===== src/rtl/fifo_burst_reader.sv =====
// Read-side drain engine for the dual-clock FIFO: pops words in bursts (or a
// timed-out partial burst) and streams them through a 2-entry skid buffer.
module fifo_burst_reader #(
   parameter  int DATA_WIDTH = 8,
   parameter  int FIFO_DEPTH = 16,
   parameter  int BURST_LEN  = 4,
   parameter  int TIMEOUT    = 32,
   localparam int CNT_W      = $clog2(FIFO_DEPTH-1) + 1,
   localparam int TMR_W      = $clog2(TIMEOUT) + 1
) (
   input  logic                  rd_clk,
   input  logic                  rst_n,
   input  logic                  enable,
   input  logic                  fifo_empty,
   input  logic [DATA_WIDTH-1:0] fifo_dout,
   input  logic [CNT_W-1:0]      fifo_rd_count,
   output logic                  fifo_rd_en,
   output logic                  m_valid,
   input  logic                  m_ready,
   output logic [DATA_WIDTH-1:0] m_data,
   output logic                  m_last,
   output logic                  busy,
   output logic                  burst_done
);

   typedef enum logic {IDLE, BURST} state_e;

   localparam logic [TMR_W-1:0] TMO  = TMR_W'(TIMEOUT);
   localparam logic [CNT_W-1:0] BLEN = CNT_W'(BURST_LEN);
   localparam logic [CNT_W-1:0] ONE  = CNT_W'(1);

   state_e                state_q, state_d;
   logic [CNT_W-1:0]      beats_q, beats_d;
   logic [TMR_W-1:0]      tmr_q, tmr_d;
   logic [1:0]            cnt_q, cnt_d;
   // buffer entries hold {last, data}; ent0 is always the head
   logic [DATA_WIDTH:0]   ent0_q, ent0_d, ent1_q, ent1_d;
   logic                  push, pop;
   logic [DATA_WIDTH:0]   new_ent;

   assign m_valid    = (cnt_q != 2'd0);
   assign m_data     = ent0_q[DATA_WIDTH-1:0];
   assign m_last     = ent0_q[DATA_WIDTH];
   assign pop        = m_valid & m_ready;
   assign burst_done = pop & m_last;
   assign busy       = (state_q == BURST) | (cnt_q != 2'd0);
   assign fifo_rd_en = push;
   assign new_ent    = {(beats_q == ONE), fifo_dout};

   always_comb begin
      state_d = state_q;
      beats_d = beats_q;
      tmr_d   = tmr_q;
      push    = 1'b0;
      case (state_q)
         IDLE: begin
            if (fifo_empty)       tmr_d = '0;
            else if (tmr_q != TMO) tmr_d = tmr_q + TMR_W'(1);
            if (enable) begin
               if (fifo_rd_count >= BLEN) begin
                  state_d = BURST;
                  beats_d = BLEN;
                  tmr_d   = '0;
               end else if (!fifo_empty && tmr_q == TMO) begin
                  state_d = BURST;
                  // a lagging count of 0 with data present still drains one word
                  beats_d = (fifo_rd_count == '0) ? ONE : fifo_rd_count;
                  tmr_d   = '0;
               end
            end
         end
         BURST: begin
            // registered state plus fifo_empty only: no path from m_ready
            push = !fifo_empty && (cnt_q != 2'd2);
            if (push) begin
               beats_d = beats_q - ONE;
               if (beats_q == ONE) state_d = IDLE;
            end
         end
         default: state_d = IDLE;
      endcase
   end

   always_comb begin
      cnt_d  = cnt_q + {1'b0, push} - {1'b0, pop};
      ent0_d = ent0_q;
      ent1_d = ent1_q;
      if (pop) ent0_d = ent1_q;
      if (push) begin
         if (cnt_q == 2'd0 || (cnt_q == 2'd1 && pop)) ent0_d = new_ent;
         else                                         ent1_d = new_ent;
      end
   end

   always_ff @(posedge rd_clk or negedge rst_n) begin
      if (!rst_n) begin
         state_q <= IDLE;
         beats_q <= '0;
         tmr_q   <= '0;
         cnt_q   <= '0;
         ent0_q  <= '0;
         ent1_q  <= '0;
      end else begin
         state_q <= state_d;
         beats_q <= beats_d;
         tmr_q   <= tmr_d;
         cnt_q   <= cnt_d;
         ent0_q  <= ent0_d;
         ent1_q  <= ent1_d;
      end
   end

endmodule


===== config.mk =====
export PLATFORM = ihp-sg13g2
export DESIGN_NAME = fifo_burst_reader
export DESIGN_NICKNAME = d
export VERILOG_FILES = /design/src/rtl/fifo_burst_reader.sv
export SDC_FILE = /design/constraint.sdc
export NUM_CORES = 1
export LEC_CHECK = 0
export ABC_AREA = 1
export BUFFER_PORTS_ARGS = -buffer_cell sg13g2_buf_2
export CORE_UTILIZATION = 36
export DETAILED_ROUTE_END_ITERATION = 6
export PLACE_DENSITY = 0.55
export SETUP_SLACK_MARGIN = 0.15
export SLEW_MARGIN = 30
export SYNTH_ARGS = -nofsm -noshare
export SYNTH_HDL_FRONTEND = slang
export SYNTH_SLANG_ARGS = --single-unit

===== constraint.sdc =====
create_clock -name rd_clk -period 0.9 [get_ports rd_clk]
set_input_delay 0.18 -clock rd_clk [delete_from_list [all_inputs] [get_ports rd_clk]]
set_output_delay 0.18 -clock rd_clk [all_outputs]
set_load 0.005 [all_outputs]

==> results.sh, run 1 <==
export IMPL_die_width_um=125
export IMPL_maxSlewHeadroom_pct=91.6
export IMPL_status="finished, violations left"
export IMPL_grt_max_degree=9
export IMPL_synth_nets=194
export IMPL_cts_buffers=9
export IMPL_dr_pass1_iters=4
export IMPL_tritoncts="built"
export IMPL_synth_cells=176
export IMPL_period_share_pct=112
export IMPL_core_area_mm2=0.00776
export IMPL_place_congestion=0.469
export IMPL_pre_cts_ws_ns=-0.0697
export IMPL_io_pins=31
export IMPL_max_freq_mhz=988
export IMPL_reg2reg_setup_slack_ns=-0.09
export IMPL_die_area_mm2=0.0155
export IMPL_report_final_slew_viol_count=0
export IMPL_port_buffers=30
export IMPL_max_clock_path_buffers=2
export IMPL_hold_ws_ns=0.157
export IMPL_syn_area_mm2=0.00289
export IMPL_setup_tns_ns=-1.78
export IMPL_min_period_ns=1.01
export IMPL_slowest_delay_ns=0.20
export IMPL_htreeDepth=3
export IMPL_rsz0062_at_grt="yes"
export IMPL_metal3_length_um=2540
export IMPL_holdPathStages=3
export IMPL_worst_r2r_path_depth=7
export IMPL_ys_top_cells_by_count="39 x nand2_1, 32 x dfrbpq_1, 14 x nor2_1"
export IMPL_min_delay_start="fifo_dout[1]"
export IMPL_failed_checks="setup timing"
export IMPL_grt_overflow=0
export IMPL_ys_ff_latch=32
export IMPL_grt_pass1_vias=1647
export IMPL_cp_arrival_ns=0.83
export IMPL_min_to="ent1_q[1]"
export IMPL_syn_avg_cell_area_um2=16.4
export IMPL_clock_skew_ns=0.00763
export IMPL_die_h_um=125
export IMPL_grt_pass1_wl_um=9370
export IMPL_vias_per_cell=5.16
export IMPL_crit_chain="inv_4 > o21ai_1 > buf_2 > inv_4 > buf_8 > buf_8"
export IMPL_synth_ff_type="dfrbpq_1"
export IMPL_drt_iter0_markers=83
export IMPL_ys_types=24
export IMPL_peakVddDrop_v=0.0137
export IMPL_ys_top_cells_by_area="dfrbpq_1 54%, nand2_1 9.8%, a21oi_1 4.1%"
export IMPL_clock_sinks=32
export IMPL_drv_fanout=0
export IMPL_reg2reg_to="ent1_q[7]"
export IMPL_wl_per_cell_um=20.4
export IMPL_wl_metal4_um=76
export IMPL_drc=0
export IMPL_clkLatencyLatePin_ns=0.22
export IMPL_dp_hpwl_um=4180
export IMPL_path_max_fanout=3
export IMPL_syn2layout_area_growth_pct=47.6
export IMPL_cp_start_kind="register"
export IMPL_cp_end_kind="output pin"
export IMPL_worstSetupPathType="register to output pin"
export IMPL_stdcell_count=293
export IMPL_num_rows=23
export IMPL_reg2reg_from="cnt_q[0]"
export IMPL_hold_viol_final=0
export IMPL_worst_pin_slew_ns=0.210
export IMPL_max_cap_viol_count=0
export IMPL_finalNetCount=307
export IMPL_post_synth_top_area_fraction_pct=54.3
export IMPL_fillers=465
export IMPL_drive_gt1_share_pct=45.4
export IMPL_yosys_area_top_type="dfrbpq_1"
export IMPL_ant_nets=0
export IMPL_critPathSlowestCell="dfrbpq_2"
export IMPL_vias=1513
export IMPL_ys_warn_count=1
export IMPL_p_leak_nw=242
export IMPL_hold_path_class="primary input to register"
export IMPL_insertedDiodeCount=0
export IMPL_finalSetupViolCount=30
export IMPL_place_inst=251
export IMPL_synth_most_common_cell="nand2_1"
export IMPL_wl_metal2_um=3350
export IMPL_cp_required_ns=0.72
export IMPL_start_util_pct=37.2
export IMPL_power_mw=6.31
export IMPL_ctsHoldBuffers=0
export IMPL_power_density_mw_per_mm2=1480
export IMPL_fin_ws_ns=-0.112
export IMPL_wl_um=5970
export IMPL_seq_area_frac_synth_pct=54.3
export IMPL_antenna_found_initial=0
export IMPL_root_buffer="buf_4"
export IMPL_tap_cells=0
export IMPL_grt_util_all_layers_pct=5.48
export IMPL_path_clk_slew_ns=0.04
==> power by group <==
group	switching (mW)	internal, mW
registers	0.257	2.83
logic	1.06	1.36
clock network	0.355	0.440
==> layer usage <==
layer / global-route usage (%) / part of all wire (%) / up-vias
Metal4: 0 / 1.3 / 0
Metal5: 0 / 0 / -
Metal3: 8.48 / 43 / 16
Metal1: - / - / 833
Metal2: 14.2 / 56 / 664
==> worst max-delay path: cells and delay by family, from the launching register on <==
kind / cells / cell delay, ns
AOI/OAI and AO/OA: 1 / 0.10
buffers and inverters: 5 / 0.32
DFF: 1 / 0.20
==> layout make-up <==
type                            count  area [um2]  share of cell area (%)
Inverter                           15         114                    2.68
Multi-Input combinational cell    126        1360                    32.0
Timing Repair Buffer              105        1030                    24.1
Sequential cell                    32        1580                    37.1
Clock buffer                       15         174                    4.09
==> cell families (layout without fill, tap and decap cells) <==
kind of cell | count (synthesis) | in the layout | synth area share [%]
buf+inv | 18 | 135 | 5.09
compound gates | 23 | 23 | 7.41
xor+xnor | 5 | 5 | 2.51
mux | 6 | 6 | 3.77
flops | 32 | 32 | 54.3
simple gates | 92 | 92 | 26.9
==> layout by cell type (no fill, tap or decap), drive strengths merged <==
cell / count
buf: 120
nor2: 17
a21o: 1
xnor2: 1
nor2b: 4
o21ai: 8
nand3: 13
dfrbpq: 32
nor3: 9
a21oi: 13
nand3b: 7
inv: 15
nand2b: 1
mux2: 6
xor2: 4
and2: 1
a22oi: 1
nand2: 40
==> repair_timing <==
item	4_1_cts	5_1_grt
endpoints found under the setup margin	33	37
resized for setup	50	31
setup buffers	18	9
pin swaps	20	11
==> flip-flops by register name, summed over array words and instances (netlist names) <==
name / flops
ent0_q: 9
ent1_q: 9
cnt_q: 2
tmr_q: 6
state_q: 1
beats_q: 5
==> metrics by stage <==
step	cell area [um2]	util, %
floorplan	2920	-
global placement	3530	45.4
detailed placement	3530	45.4
CTS	4060	52.3
global route	4260	54.9
finish	4260	54.9
==> worst max path at each step <==
stage	from	to	slack (ns)
2_1_floorplan	state_q	ent0_q[8]	-0.04
3_3_place_gp	fifo_empty	beats_q[2]	-0.06
3_5_place_dp	fifo_empty	beats_q[2]	-0.07
4_1_cts	cnt_q[1]	burst_done	-0.14
5_1_grt	state_q	ent0_q[2]	-0.17
6_report	cnt_q[1]	fifo_rd_en	-0.11
Note: power is estimated with default switching activity, not from simulation.
==> inputs of run 2 (changes only) <==
SKIP_CTS_REPAIR_TIMING = 1   (was default)
==> results.sh, run 2 (same netlist as run 1, synthesis figures left out) <==
export IMPL_die_width_um=125
export IMPL_failed_checks="setup timing"
export IMPL_vias_per_cell=5.27
export IMPL_max_clock_path_buffers=2
export IMPL_clock_skew_ns=0.00737
export IMPL_drv_fanout=0
export IMPL_period_share_pct=113
export IMPL_dr_pass1_iters=4
export IMPL_worstSetupPathType="register to output pin"
export IMPL_setup_tns_ns=-1.21
export IMPL_hold_ws_ns=0.157
export IMPL_io_pins=31
export IMPL_cts_buffers=9
export IMPL_stdcell_area_mm2=0.00420
export IMPL_grt_use_metal3_pct=8.39
export IMPL_grt_pass1_wl_um=8630
export IMPL_drive_gt1_share_pct=44.5
export IMPL_p_leak_nw=247
export IMPL_vias=1480
export IMPL_maxSlewHeadroom_pct=91.6
export IMPL_finalNetCount=295
export IMPL_fillers=464
export IMPL_grtUsagemetal4_pct=0
export IMPL_report_final_slew_viol_count=0
export IMPL_cp_required_ns=0.72
export IMPL_wl_metal4_um=150
export IMPL_layout_commonest_cell="buf_2"
export IMPL_cp_start_kind="register"
export IMPL_die_h_um=125
export IMPL_clkLatencyLatePin_ns=0.22
export IMPL_reg_largest_list="ent0_q x9, ent1_q x9, tmr_q x6"
export IMPL_min_period_ns=1.02
export IMPL_wl_um=5690
export IMPL_grt_busiest_layer="Metal2"
export IMPL_max_cap_viol_count=0
export IMPL_clock_sinks=32
export IMPL_num_rows=23
export IMPL_grt_pass1_vias=1577
export IMPL_core_area_mm2=0.00776
export IMPL_wl_metal2_um=3080
export IMPL_place_congestion=0.469
export IMPL_dp_hpwl_um=4180
export IMPL_grt_overflow=0
export IMPL_antenna_found_initial=0
export IMPL_layout_common_cells="43 x buf_2, 42 x buf_1, 28 x dfrbpq_1, 21 x nand2_1, 19 x nand2_2"
export IMPL_placed_area_mm2=0.00353
export IMPL_grt_metal2_usage_pct=12.4
export IMPL_cp_end_kind="output pin"
export IMPL_path_max_fanout=4
export IMPL_tap_cells=0
export IMPL_status="finished, violations left"
export IMPL_syn2layout_area_growth_pct=45.5
export IMPL_port_buffers=30
export IMPL_metal3_length_um=2460
export IMPL_path_clk_slew_ns=0.04
export IMPL_finalSetupViolCount=26
export IMPL_start_util_pct=37.2
export IMPL_max_freq_mhz=980
export IMPL_fin_ws_ns=-0.120
export IMPL_rsz0062_at_grt="yes"
export IMPL_power_density_mw_per_mm2=1490
export IMPL_drt_iter0_markers=73
export IMPL_insertedDiodeCount=0
export IMPL_peakVddDrop_v=0.0124
export IMPL_grt_util_all_layers_pct=5.07
export IMPL_place_inst=251
export IMPL_worst_pin_slew_ns=0.210
export IMPL_htreeDepth=3
export IMPL_final_util_pct=54.2
export IMPL_cp_arrival_ns=0.84
export IMPL_wl_per_cell_um=20.2
export IMPL_drc=0
export IMPL_hold_path_class="primary input to register"
export IMPL_hold_viol_final=0
export IMPL_grt_max_degree=9
export IMPL_tritoncts="built"
export IMPL_die_area_mm2=0.0155
export IMPL_ant_nets=0
export IMPL_root_buffer="buf_4"
export IMPL_stdcell_count=281
## run 2: layout make-up
type	count	area, um2	share of cell area [%]
Multi-Input combinational cell	126	1360	32.4
Timing Repair Buffer	93	982	23.3
Clock buffer	15	174	4.14
Sequential cell	32	1570	37.5
Inverter	15	111	2.63
## run 2: critical path, stage by stage (launching register included)
cell and delay (ns):
dfrbpq_2 0.20, inv_4 0.04, o21ai_1 0.10, buf_2 0.12
inv_4 0.03, buf_8 0.07, buf_8 0.07
## run 2: path summary, 6_finish.rpt
kind,start,end,slack [ns],cells after the start
worst max-delay path,cnt_q[1],fifo_rd_en,-0.12,6
worst min-delay path,fifo_dout[1],ent1_q[1],0.16,3
worst max register to register,cnt_q[1],ent1_q[7],-0.07,8
worst min register to register,ent0_q[1],ent0_q[1],0.29,2
max in group asynchronous,rst_n,cnt_q[0],0.46,2
min in group asynchronous,rst_n,ent0_q[2],0.17,1
## run 2: power breakdown
part           total (mW)  internal [mW]  switching (mW)
Combinational        2.39           1.37            1.02
Sequential           3.09           2.83           0.265
Clock               0.787          0.440           0.347
Total                6.27           4.64            1.63
## run 2: layer usage
metal   vias to the layer above  part of all wire [%]
Metal1                      814                     -
Metal2                      638                    54
Metal3                       28                    43
Metal4                        0                   2.6
Metal5                        -                     0
## run 2: through the flow
step                total power [mW]  worst slack (ns)
global placement                4.78           -0.0627
global route                    6.65            -0.177
CTS                             5.64            -0.272
floorplan                       4.11           -0.0356
detailed placement              4.83           -0.0697
finish                          6.27            -0.120
==> inputs of run 3 (changes only) <==
CAP_MARGIN = 25   (was default)
PLACE_DENSITY = 0.53   (was 0.55)
clock period = 1 ns   (was 0.9 ns; I/O delays follow)
==> results.sh, run 3 (same netlist as run 1, synthesis figures left out) <==
export IMPL_path_max_fanout=5
export IMPL_cp_end_kind="output pin"
export IMPL_status="finished, violations left"
export IMPL_p_switching_mw=1.51
export IMPL_clkLatencyLatePin_ns=0.22
export IMPL_wl_per_cell_um=22.4
export IMPL_finalSetupViolCount=15
export IMPL_grt_max_degree=9
export IMPL_crit_chain="inv_2 > o21ai_1 > buf_2 > inv_4 > buf_2"
export IMPL_final_util_pct=52.2
export IMPL_dp_hpwl_um=4440
export IMPL_place_congestion=0.482
export IMPL_die_width_um=125
export IMPL_grt_util_all_layers_pct=5.30
export IMPL_period_share_pct=108
export IMPL_switching_share_pct=27.0
export IMPL_worst_r2r_path_depth=9
export IMPL_max_clock_path_buffers=2
export IMPL_grt_pass1_vias=1511
export IMPL_min_to="ent1_q[1]"
export IMPL_grt_pass1_wl_um=8990
export IMPL_die_h_um=125
export IMPL_vias=1487
export IMPL_ant_nets=0
export IMPL_tritoncts="built"
export IMPL_die_area_mm2=0.0155
export IMPL_cts_buffers=9
export IMPL_hold_viol_final=0
export IMPL_failed_checks="setup timing"
export IMPL_clock_sinks=32
export IMPL_syn2layout_area_growth_pct=40.3
export IMPL_drive_gt1_share_pct=39.9
export IMPL_cp_start_kind="register"
export IMPL_wl_um=6120
export IMPL_cp_required_ns=0.80
export IMPL_crit_top_cell="buf_2"
export IMPL_layout_commonest_cell="buf_1"
export IMPL_power_density_mw_per_mm2=1380
export IMPL_path_clk_slew_ns=0.04
export IMPL_max_freq_mhz=924
export IMPL_antenna_found_initial=0
export IMPL_p_seq_share_pct=49.9
export IMPL_port_buffers=30
export IMPL_p_clk_share_pct=13.1
export IMPL_critPathSlowestCell="dfrbpq_1"
export IMPL_min_delay_start="fifo_dout[1]"
export IMPL_report_final_slew_viol_count=0
export IMPL_combPwrFrac_pct=37.0
export IMPL_insertedDiodeCount=0
export IMPL_reg2reg_to="ent0_q[4]"
export IMPL_io_pins=31
export IMPL_root_buffer="buf_4"
export IMPL_htreeDepth=3
export IMPL_setup_tns_ns=-0.497
export IMPL_peakVddDrop_v=0.00630
export IMPL_layout_common_cells="42 x buf_1, 37 x buf_2, 28 x dfrbpq_1, 23 x nand2_2, 17 x nand2_1"
export IMPL_num_rows=23
export IMPL_clock_skew_ns=0.00269
export IMPL_grt_overflow=0
export IMPL_hold_path_class="primary input to register"
export IMPL_power_internal_mw=4.08
export IMPL_tap_cells=0
export IMPL_fin_ws_ns=-0.0826
export IMPL_reg2reg_setup_slack_ns=-0.05
export IMPL_worstSetupPathType="register to output pin"
export IMPL_max_cap_viol_count=0
export IMPL_holdPathStages=3
export IMPL_vias_per_cell=5.45
export IMPL_finalNetCount=286
export IMPL_core_area_mm2=0.00776
export IMPL_worst_pin_slew_ns=0.273
export IMPL_p_leak_nw=255
export IMPL_maxSlewHeadroom_pct=89.1
export IMPL_reg2reg_from="cnt_q[1]"
export IMPL_slowest_delay_ns=0.19
export IMPL_rsz0062_at_grt="yes"
export IMPL_reg_largest_list="ent0_q x9, ent1_q x9, tmr_q x6"
export IMPL_cp_arrival_ns=0.88
export IMPL_start_util_pct=37.2
export IMPL_drt_iter0_markers=74
export IMPL_drv_fanout=0
export IMPL_dr_pass1_iters=4
export IMPL_drc=0
export IMPL_min_period_ns=1.08
==> run 3: cell count changes in the layout (fill, tap and decap cells not counted), sizes merged <==
| cell | delta |
|---|---|
| buf | -8 |
==> run 3: worst max-delay path by stage <==
| stage | startpoint | endpoint | slack, ns |
|---|---|---|---|
| floorplan | state_q | ent0_q[8] | 0.06 |
| global placement | fifo_empty | ent0_q[2] | -0.003 |
| detailed placement | fifo_empty | ent0_q[4] | -0.05 |
| CTS | cnt_q[1] | burst_done | -0.18 |
| global route | cnt_q[1] | fifo_rd_en | -0.15 |
| finish | cnt_q[1] | fifo_rd_en | -0.08 |
==> run 3: worst max-delay path: cells and delay by family, from the launching register on <==
kind | cells | cell delay [ns]
AOI/OAI and AO/OA | 1 | 0.16
buffers and inverters | 4 | 0.31
DFF | 1 | 0.19
==> run 3: routing by layer <==
layer | vias up | GRT usage (%) | wire length, um
Metal1 | 792 | - | -
Metal5 | - | 0 | 0
Metal3 | 25 | 8.59 | 2620
Metal4 | 0 | 0 | 94
Metal2 | 670 | 13.2 | 3410
==> run 3: area by class of cell <==
class	instances	area, um2
Sequential cell	32	1570
Multi-Input combinational cell	126	1320
Clock buffer	16	181
Inverter	15	107
Fill cell	465	3710
Timing Repair Buffer	84	873
==> run 3: through the flow <==
| stage | power, mW | hold slack [ns] | instance area (um2) | instances | setup WS, ns |
|---|---|---|---|---|---|
| finish | 5.59 | 0.166 | 4050 | 273 | -0.0826 |
| global route | 5.92 | 0.148 | 4050 | 273 | -0.151 |
| CTS | 4.98 | 0.152 | 3550 | 252 | -0.181 |
| detailed placement | 4.24 | 0.284 | 3370 | 236 | -0.0526 |
| global placement | 4.17 | 0.281 | 3370 | 236 | -0.00306 |
| floorplan | 3.69 | 0.268 | 2910 | 176 | 0.0643 |
==> run 3: power groups by stage <==
| stage | registers [mW] | logic (mW) | clock network [mW] |
|---|---|---|---|
| final | 2.79 | 2.07 | 0.733 |
| after global routing | 2.84 | 2.26 | 0.821 |
| after CTS | 2.75 | 1.48 | 0.754 |
| after detailed placement | 2.77 | 1.47 | 0 |
| after global placement | 2.76 | 1.42 | 0 |
| after floorplan | 2.73 | 0.958 | 0 |
